**config.mk**
```make
export PLATFORM = asap7
export DESIGN_NAME = nor_reader
export DESIGN_NICKNAME = d
export VERILOG_FILES = /design/src/rtl/nor_reader.sv
export SDC_FILE = /design/constraint.sdc
export NUM_CORES = 1
export LEC_CHECK = 0
export ABC_AREA = 1
export BUFFER_PORTS_ARGS = -buffer_cell BUFx2_ASAP7_75t_R
export CELL_PAD_IN_SITES_DETAIL_PLACEMENT = 2
export CELL_PAD_IN_SITES_GLOBAL_PLACEMENT = 2
export CORE_MARGIN = 1.5
export CORE_UTILIZATION = 43
export CORNER = TC
export DETAILED_ROUTE_END_ITERATION = 6
export GPL_TIMING_DRIVEN = 0
export PLACE_DENSITY_LB_ADDON = 0.3
export SETUP_SLACK_MARGIN = 15.0
export SYNTH_ARGS = -nofsm -noshare
export SYNTH_HDL_FRONTEND = slang
export SYNTH_SLANG_ARGS = --single-unit
```
**constraint.sdc**
```tcl
# times in ps, capacitances in fF
create_clock -name clk_i -period 840 [get_ports clk_i]
set_clock_uncertainty 10 [all_clocks]
set_input_delay 126 -clock clk_i [delete_from_list [all_inputs] [get_ports clk_i]]
set_output_delay 126 -clock clk_i [all_outputs]
set_load 3 [all_outputs]
```
**src/rtl/nor_reader.sv**
```systemverilog
// QSPI NOR read initiator: one 32-bit little-endian word per request in 1-1-1, 2-2-2 or 4-4-4 mode.
// Define NOR_READER_BURST_EN to keep csb low after a read and stream a sequential follow-on word.
module nor_reader #(
  parameter logic [7:0]  CMD_SPI   = 8'h0B,
  parameter logic [7:0]  CMD_DPI   = 8'hBB,
  parameter logic [7:0]  CMD_QPI   = 8'hEB,
  parameter int unsigned DUMMY_SPI = 8,
  parameter int unsigned DUMMY_DPI = 8,
  parameter int unsigned DUMMY_QPI = 10,
  parameter int unsigned CSB_HIGH  = 4
) (
  input  logic        clk_i,
  input  logic        rst_ni,
  input  logic [1:0]  mode_i,
  input  logic        req_valid_i,
  output logic        req_ready_o,
  input  logic [23:0] req_addr_i,
  output logic        rsp_valid_o,
  output logic [31:0] rsp_data_o,
  output logic        sck_o,
  output logic        csb_o,
  output logic [3:0]  sio_o,
  output logic [3:0]  sio_oe_o,
  input  logic [3:0]  sio_i
);

  typedef enum logic [2:0] {StIdle, StCmd, StAddr, StDummy, StData, StGap, StHold} state_e;

  localparam logic [1:0] ModeSpi = 2'd0;
  localparam logic [1:0] ModeDpi = 2'd1;
  localparam logic [1:0] ModeQpi = 2'd2;

  state_e      state_q, state_d;
  logic        phase_q, phase_d;  // current sck level while a phase is running
  logic [5:0]  cnt_q, cnt_d;
  logic [1:0]  mode_q, mode_d;
  logic [23:0] addr_q, addr_d;
  logic [31:0] tx_q, tx_d;
  logic [31:0] rx_q, rx_d;
  logic [31:0] rsp_data_q, rsp_data_d;
  logic        rsp_valid_q, rsp_valid_d;
  logic        ready_q, ready_d;
  logic [1:0]  mode_sel;
  logic        handshake;

  // SCK cycles minus one spent in a phase for a given mode.
  function automatic logic [5:0] phase_len(input state_e st, input logic [1:0] m);
    logic [5:0] n;
    n = 6'd1;
    case (st)
      StCmd:   n = (m == ModeQpi) ? 6'd2 : (m == ModeDpi) ? 6'd4 : 6'd8;
      StAddr:  n = (m == ModeQpi) ? 6'd6 : (m == ModeDpi) ? 6'd12 : 6'd24;
      StDummy: n = (m == ModeQpi) ? 6'(DUMMY_QPI) : (m == ModeDpi) ? 6'(DUMMY_DPI) : 6'(DUMMY_SPI);
      StData:  n = (m == ModeQpi) ? 6'd8 : (m == ModeDpi) ? 6'd16 : 6'd32;
      default: n = 6'd1;
    endcase
    return n - 6'd1;
  endfunction

  assign mode_sel = (mode_i == 2'd3) ? ModeSpi : mode_i;

`ifdef NOR_READER_BURST_EN
  logic burst_match;
  assign burst_match = (req_addr_i == addr_q + 24'd4) && (mode_sel == mode_q);
  assign req_ready_o = ready_q | ((state_q == StHold) & req_valid_i & burst_match);
`else
  assign req_ready_o = ready_q;
`endif

  assign handshake = req_valid_i & req_ready_o;

  always_comb begin
    state_d     = state_q;
    phase_d     = phase_q;
    cnt_d       = cnt_q;
    mode_d      = mode_q;
    addr_d      = addr_q;
    tx_d        = tx_q;
    rx_d        = rx_q;
    rsp_data_d  = rsp_data_q;
    rsp_valid_d = 1'b0;
    unique case (state_q)
      StIdle: begin
        if (handshake) begin
          state_d = StCmd;
          phase_d = 1'b0;
          mode_d  = mode_sel;
          addr_d  = req_addr_i;
          cnt_d   = phase_len(StCmd, mode_sel);
          unique case (mode_sel)
            ModeDpi: tx_d = {CMD_DPI, req_addr_i};
            ModeQpi: tx_d = {CMD_QPI, req_addr_i};
            default: tx_d = {CMD_SPI, req_addr_i};
          endcase
        end
      end
      StCmd, StAddr, StDummy, StData: begin
        phase_d = ~phase_q;
        // Shift on the edge ending the high half, i.e. the falling sck edge.
        if (phase_q) begin
          if (state_q inside {StCmd, StAddr}) begin
            unique case (mode_q)
              ModeDpi: tx_d = {tx_q[29:0], 2'b00};
              ModeQpi: tx_d = {tx_q[27:0], 4'b0000};
              default: tx_d = {tx_q[30:0], 1'b0};
            endcase
          end
          if (state_q == StData) begin
            unique case (mode_q)
              ModeDpi: rx_d = {rx_q[29:0], sio_i[1:0]};
              ModeQpi: rx_d = {rx_q[27:0], sio_i};
              default: rx_d = {rx_q[30:0], sio_i[1]};
            endcase
          end
          if (cnt_q == 6'd0) begin
            unique case (state_q)
              StCmd: begin
                state_d = StAddr;
                cnt_d   = phase_len(StAddr, mode_q);
              end
              StAddr: begin
                state_d = StDummy;
                cnt_d   = phase_len(StDummy, mode_q);
              end
              StDummy: begin
                state_d = StData;
                cnt_d   = phase_len(StData, mode_q);
              end
              default: begin
                rsp_valid_d = 1'b1;
                rsp_data_d  = {rx_d[7:0], rx_d[15:8], rx_d[23:16], rx_d[31:24]};
`ifdef NOR_READER_BURST_EN
                state_d = StHold;
                cnt_d   = 6'd15;
`else
                state_d = StGap;
                cnt_d   = 6'(CSB_HIGH - 1);
`endif
              end
            endcase
          end else begin
            cnt_d = cnt_q - 6'd1;
          end
        end
      end
      StGap: begin
        if (cnt_q == 6'd0) state_d = StIdle;
        else               cnt_d   = cnt_q - 6'd1;
      end
`ifdef NOR_READER_BURST_EN
      StHold: begin
        if (handshake) begin
          state_d = StData;
          phase_d = 1'b0;
          addr_d  = req_addr_i;
          cnt_d   = phase_len(StData, mode_q);
        end else if (req_valid_i || cnt_q == 6'd0) begin
          state_d = StGap;
          cnt_d   = 6'(CSB_HIGH - 1);
        end else begin
          cnt_d = cnt_q - 6'd1;
        end
      end
`endif
      default: state_d = StIdle;
    endcase
  end

  assign ready_d = (state_d == StIdle);

  always_ff @(posedge clk_i or negedge rst_ni) begin
    if (!rst_ni) begin
      state_q     <= StIdle;
      phase_q     <= 1'b0;
      cnt_q       <= '0;
      mode_q      <= '0;
      addr_q      <= '0;
      tx_q        <= '0;
      rx_q        <= '0;
      rsp_data_q  <= '0;
      rsp_valid_q <= 1'b0;
      ready_q     <= 1'b0;
    end else begin
      state_q     <= state_d;
      phase_q     <= phase_d;
      cnt_q       <= cnt_d;
      mode_q      <= mode_d;
      addr_q      <= addr_d;
      tx_q        <= tx_d;
      rx_q        <= rx_d;
      rsp_data_q  <= rsp_data_d;
      rsp_valid_q <= rsp_valid_d;
      ready_q     <= ready_d;
    end
  end

  assign rsp_valid_o = rsp_valid_q;
  assign rsp_data_o  = rsp_data_q;
  assign sck_o       = phase_q & (state_q inside {StCmd, StAddr, StDummy, StData});
  assign csb_o       = ~(state_q inside {StCmd, StAddr, StDummy, StData, StHold});

  always_comb begin
    sio_o    = 4'b0000;
    sio_oe_o = 4'b0000;
    if (state_q inside {StCmd, StAddr}) begin
      unique case (mode_q)
        ModeDpi: begin
          sio_o    = {2'b00, tx_q[31:30]};
          sio_oe_o = 4'b0011;
        end
        ModeQpi: begin
          sio_o    = tx_q[31:28];
          sio_oe_o = 4'b1111;
        end
        default: begin
          sio_o    = {2'b11, 1'b0, tx_q[31]};
          sio_oe_o = 4'b1101;
        end
      endcase
    end else if (state_q inside {StDummy, StData, StHold}) begin
      // WP#/HOLD# stay driven high for the whole single-lane transaction.
      if (mode_q != ModeDpi && mode_q != ModeQpi) begin
        sio_o    = 4'b1100;
        sio_oe_o = 4'b1100;
      end
    end
  end

endmodule
```
==> results.md, run 1 <==
- Overflow left after global routing: 0
- Register bit total from synthesis: 110
- Mapped cell area: 111.2 um^2
- Die X: 19.08 um
- Most common cell after layout, fill and taps aside: NOR2x1
- DR DRC count: 0
- Worst Hold Class: register to register
- Via density per instance: 6.984
- Buffers added on ports: 76
- H-tree level count: 3
- Sink Count: 110
- Drt wl/cell: 2.325 um
- Proportion of layout cells with a drive suffix above 1: 24.16%
- Sequential power share: 24.5%
- Clock power share: 10.3%
- Maximum VDD drop: 2417 uV
- First-pass detailed-route iteration total: 4
- Cts bufs inserted: 9
- Synth Instances: 865
- Post-cts sizing count: 0
- Worst-path clk slew: 34 ps
- Max Fclk: between 1500 and 2000 MHz
- Post-route ant nets: 0
- CTS tree: built
- Final setup fails: 0
- Worst R2R Path Depth: 8
- Power Dens Cells: just under 7000 mW/mm^2
- Non-Filler Instances: 1,186
- Fraction of the cycle the final worst path needs: 63.88%
- Fillcell total: 1,786
- Hpwl dp: 2.078 mm
- Element type at the critical path end: primary output
- Sum Neg Setup Slack: 0 ps
- Max-slew violations: 0
- Critical-path maximum fanout: 10
- Via count: 8,283
- Worst hold path stage count: 1
- Post-CTS Setup Bufs: 0
- Area Overhead vs Synth: 14.96%
- Synth cell types: 36
- Final Critical Period: 536.6 ps
- # rows: 59
- Max Root-Sink Buffers: 2
- Leak: 95.18 nW
- WL M4: 152 um
- Most frequent cells in the layout: NOR2x1, INVx1, BUFx2, DFFASRHQNx1, TIEHIx1
- Clk Latency, worst-skew pair: 73 ps
- Routability cong.: ~0.55
- Die area: 364.0 um^2
- Syn_area_per_cell: 0.1285 um^2
- Post-CTS Hold Fix Bufs: 0
- Combinational share of power: 65.2%
- Placed insts: 1,170
- Sw frac: 50.72%
- IO Pins: just under 80
- All-Layer GR Usage: 9.183%
- Die height: 19.08 um
- Relative slew slack: about 67%
- Crit path kind: register to primary output
- Arr. time, crit path: 401 ps
- M2 WL: 1.165 mm
- N_diodes: 0
- Ys Warns: 1
- RSZ-0062 raised after global routing: no
- Final hold vios: 0
- Worst-Margin Slew: 107.1 ps
- Final nets: 1,096
- Crit path required time: around 700 ps
- Outcome: completed
- WL M3: 1.381 mm
- Vias in the first global route: 8,132
- Global-route wire length before repair: 4.344 mm
- Sequential share of the synthesized area: 37.51%
- Max-Cap Viols: 0
- Initial Utilization: 43.51%
- Total Wirelength: 2.758 mm
- Root Driver: BUFx4
- Initial DRC count: 186
- Critical Path Source Type: register
- P_sw: 0.4387 mW
- Core area: 255.5 um^2
- Int Power: between 0.4 and 0.5 mW
- Largest net degree at the start of global routing: 44
-- power groups by stage --
stage | Clock [mW] | Combinational (mW) | Sequential [mW]
floorplan | 0 | 0.480 | 0.212
global placement | 0 | 0.557 | 0.216
detailed placement | 0 | 0.564 | 0.217
CTS | 0.0908 | 0.566 | 0.212
global route | 0.0942 | 0.594 | 0.214
finish | 0.0891 | 0.564 | 0.212
-- sequential cells by signal (all words and copies together) (netlist names) --
signal and flops:
rsp_valid_o 1, mode_q 2, phase_q 1, tx_q 32
cnt_q 6, req_ready_o 1, rsp_data_o 32, state_q 3
rx_q 32
-- path summary, 6_finish.rpt --
path | startpoint | to | slack, ps
min in group asynchronous | rst_ni | tx_q[9]$_DFFE_PN0P_ | 49
max | state_q[0]$_DFF_PN0_ | sck_o | 303
min reg2reg | tx_q[26]$_DFFE_PN0P_ | tx_q[26]$_DFFE_PN0P_ | 48
max reg2reg | mode_q[1]$_DFFE_PN0P_ | rsp_data_o[0]$_DFFE_PN0P_ | 492
min | tx_q[26]$_DFFE_PN0P_ | tx_q[26]$_DFFE_PN0P_ | 48
max in group asynchronous | rst_ni | rx_q[15]$_DFFE_PN0P_ | 671
-- metal layers --
layer	vias up	part of all wire, %	global-route usage [%]
M1	3104	-	-
M4	63	5.5	1.740
M6	0	0	0
M3	312	50	18.98
M2	4804	42	22.11
M5	0	2.1	1.671
M7	-	0	0
-- stage by stage --
step	setup WS [ps]	total power [mW]	area, um^2	util, %	hold slack [ps]
detailed placement	385.9	0.7804	125.8	49.24	48.67
global placement	390.0	0.7727	124.9	48.90	46.61
finish	303.4	0.8649	127.8	50.03	47.76
global route	284.1	0.9023	127.8	50.03	48.72
floorplan	437.5	0.6919	115.9	-	44.79
CTS	301.9	0.8689	127.8	50.03	47.67
-- synthesized netlist by cell type --
cell / count / share of area (%)
NOR2x1: 124 / 9.8
INVx1: 116 / 4.6
DFFASRHQNx1: 110 / 38
NAND2x1: 103 / 8.1
AOI21x1: 57 / 6.0
AND3x1: 55 / 4.3
OA21x2: 54 / 5.0
OAI21x1: 42 / 4.4
BUFx2: 37 / 2.4
AND2x2: 30 / 2.4
AO22x1: 27 / 3.2
AO32x1: 22 / 2.3
AO21x1: 16 / 1.3
AOI22x1: 11 / 1.4
BUFx3: 9 / 0.71
BUFx6f: 7 / 0.92
NOR2x2: 6 / 0.79
NAND2x2: 5 / 0.66
BUFx4f: 4 / 0.42
NAND3x1: 4 / 0.58
OAI22x1: 4 / 0.52
XOR2x2: 4 / 0.58
OR3x1: 3 / 0.24
AOI221x1: 2 / 0.37
NOR3x1: 2 / 0.29
AND3x2: 1 / 0.092
AO21x2: 1 / 0.092
AO221x1: 1 / 0.13
INVx3: 1 / 0.066
INVx5: 1 / 0.092
NAND3x2: 1 / 0.26
NOR3x2: 1 / 0.26
OR2x2: 1 / 0.079
OR4x1: 1 / 0.092
TIEHIx1: 1 / 0.039
XNOR2x2: 1 / 0.14
-- cells by family (layout without fill, tap and decap cells) --
kind of cell / count (synthesis) / after routing / share of synthesized area (%)
simple gates: 337 / 337 / 27.88
compound gates: 237 / 237 / 24.66
xor+xnor: 5 / 5 / 0.7213
other cells: 1 / 110 / 0.03934
flops: 110 / 110 / 37.51
buf+inv: 175 / 269 / 9.193
-- critical path: stages (launching register included) --
cell and delay, ps:
DFFASRHQNx1 66, BUFx6f 31, NAND2x2 20, NOR2x2 25, NOR2x2 36, NAND2x2 28, NAND2x2 31, INVx3 26
BUFx6f 31, BUFx2 28
-- layout make-up --
| type | count | area [um^2] | share of cell area [%] |
|---|---|---|---|
| tie | 110 | 4.811 | 3.765 |
| tap | 118 | 3.441 | 2.692 |
| multi-input combinational | 579 | 59.21 | 46.33 |
| clock buffer | 11 | 1.166 | 0.9126 |
| clock inverter | 5 | 0.8311 | 0.6502 |
| timing repair buffer | 78 | 6.430 | 5.031 |
| buffer | 57 | 4.972 | 3.890 |
| sequential | 110 | 41.70 | 32.63 |
| inverter | 118 | 5.249 | 4.107 |
No activity file was read; power rests on OpenSTA's default activity.
==> run 2: changes to the inputs <==
CORE_UTILIZATION = 40   (was 43)
clock period = 530 ps   (was 840 ps; I/O delays follow)
==> run 2 against run 1 <==
Effect of this change:
- routed wire length shrank 0.73%
- clock-buffer cell count decreased by 2
- sequential share of layout area about the same
- critical path type unchanged
==> results.md, run 2 (synthesis gave the netlist of run 1 again) <==
- R2r setup slk: 178 ps
- Max Fclk: a little over 2000 MHz
- Total Wirelength: ~2.7 mm
- Via density per instance: between 6 and 7
- Dpl cell area: 125.9 um^2
- Worst Hold Class: input port to asynchronous set/reset pin
- Element type at the critical path end: primary output
- Max-slew violations: 0
- Die height: ~20 um
- Vias in the first global route: 8,071
- N_diodes: 0
- CP Launch Point: state_q[0]$_DFF_PN0_
- Final hold vios: 0
- Sum Neg Setup Slack: 0 ps
- All-Layer GR Usage: 8.616%
- Max Root-Sink Buffers: 2
- Global-route wire length before repair: approximately 4.3 mm
- Hpwl dp: 2.057 mm
- Buffers added on ports: 76
- Outcome: completed
- Most frequent cells in the layout: NOR2x1, INVx1, BUFx2, DFFASRHQNx1, TIEHIx1
- Worst-path clk slew: 38 ps
- Fraction of the cycle the final worst path needs: 93.10%
- Via count: 8,183
- Area Overhead vs Synth: 15.06%
- Design Area, Final: 127.9 um^2
- Initial DRC count: 134
- Power Dens Cells: 10,700 mW/mm^2
- Sink Count: between 100 and 150
- Final nets: 1,097
- # rows: 61
- Maximum VDD drop: 4211 uV
- Die area: 386.9 um^2
- Critical Path Source Type: register
- WL M3: 1.324 mm
- Worst-Margin Slew: about 120 ps
- Largest net degree at the start of global routing: 44
- Worst R2R Start: mode_q[1]$_DFFE_PN0P_
- Arr. time, crit path: 404 ps
- Post-route ant nets: 0
- Routability cong.: approximately 0.55
- WL M4: 164 um
- Clk Latency, worst-skew pair: approximately 73 ps
- Final core occ: 46.69%
- DR DRC count: 0
- Proportion of layout cells with a drive suffix above 1: 24.23%
- First-pass detailed-route iteration total: 3
- Placed insts: 1,174
- Relative slew slack: 63.45%
- Critical-path maximum fanout: 10
- Final Critical Period: 493.4 ps
- H-tree level count: 3
- Max-Cap Viols: 0
- Total power: about 1.4 mW
- Leak: between 90 and 100 nW
- Crit path required time: around 440 ps
- Non-Filler Instances: 1,191
- CTS tree: built
- IO Pins: 77
- Root Driver: BUFx4
- Die X: 19.67 um
- Most common cell after layout, fill and taps aside: NOR2x1
- Worst R2R Path Depth: 8
- Initial Utilization: 40.58%
- Core area: 273.9 um^2
- Crit path capture: sck_o
- M2 WL: 1.188 mm
- Cts bufs inserted: 9
- Post-cts sizing count: 0
- Crit path kind: register to primary output
- RSZ-0062 raised after global routing: no
- R2r endpoint: rx_q[23]$_DFFE_PN0P_
- Final setup fails: 0
- Drt wl/cell: 2.299 um
- Overflow left after global routing: 0
[run 2: cell count changes in the layout (fill, tap and decap cells not counted)]
cell          previous run  this run
INVx5                    2         1
INVx4                    0         3
INVx6                    2         1
CKINVDCx6p67             1         0
INVx8                    1         2
BUFx8                    1         0
CKINVDCx5p33             0         1
[run 2: how the worst min path moves through the flow]
stage / startpoint / cells after the start / end / slack [ps]
floorplan: tx_q[26]$_DFFE_PN0P_ / 1 / tx_q[26]$_DFFE_PN0P_ / 45
global placement: tx_q[26]$_DFFE_PN0P_ / 1 / tx_q[26]$_DFFE_PN0P_ / 47
detailed placement: tx_q[25]$_DFFE_PN0P_ / 1 / tx_q[25]$_DFFE_PN0P_ / 48
CTS: rst_ni / 1 / tx_q[9]$_DFFE_PN0P_ / 2
global route: rst_ni / 2 / tx_q[9]$_DFFE_PN0P_ / 13
finish: rst_ni / 2 / tx_q[9]$_DFFE_PN0P_ / 17
[run 2: worst max-delay path, cell delays in order, from the launching register on]
cell and delay [ps]:
DFFASRHQNx1 67, BUFx6f 30, NAND2x2 20, NOR2x2 24, NOR2x2 36, NAND2x2 30
NAND2x2 32, INVx3 26, BUFx6f 31, BUFx2 28
[run 2: where the power goes]
part,internal [mW],switching [mW]
Clock,0.0402,0.0984
Sequential,0.292,0.0431
Combinational,0.337,0.558
Total,0.669,0.699
[run 2: metrics by stage]
stage          setup WS (ps)  hold WS, ps
2_1_floorplan          174.0        44.79
6_report               36.58        16.55
4_1_cts                35.49        1.791
5_1_grt                19.24        13.16
3_5_place_dp           125.2        47.61
3_3_place_gp           125.6        46.79
[run 2: cell type report]
class                      count  area [um^2]
fill                        1888        146.0
multi-input combinational    579        59.21
sequential                   110        41.70
timing repair buffer          79        6.503
inverter                     118        5.249
buffer                        57        4.972
tie                          110        4.811
tap                          122        3.558
clock inverter                 7       0.9914
clock buffer                   9       0.9185
[run 2: what timing repair did]
action | CTS | global route
hold buffers | 0 | 1
setup buffers | 0 | 0
hold endpoints to repair | 0 | 4
[run 2: routing by layer]
metal	global-route usage [%]	share of wire (%)	vias up
M6	0	0	0
M5	1.756	2.2	0
M1	-	-	3106
M4	1.667	6.0	53
M7	0	0	-
M2	21.07	43	4732
M3	17.41	48	292
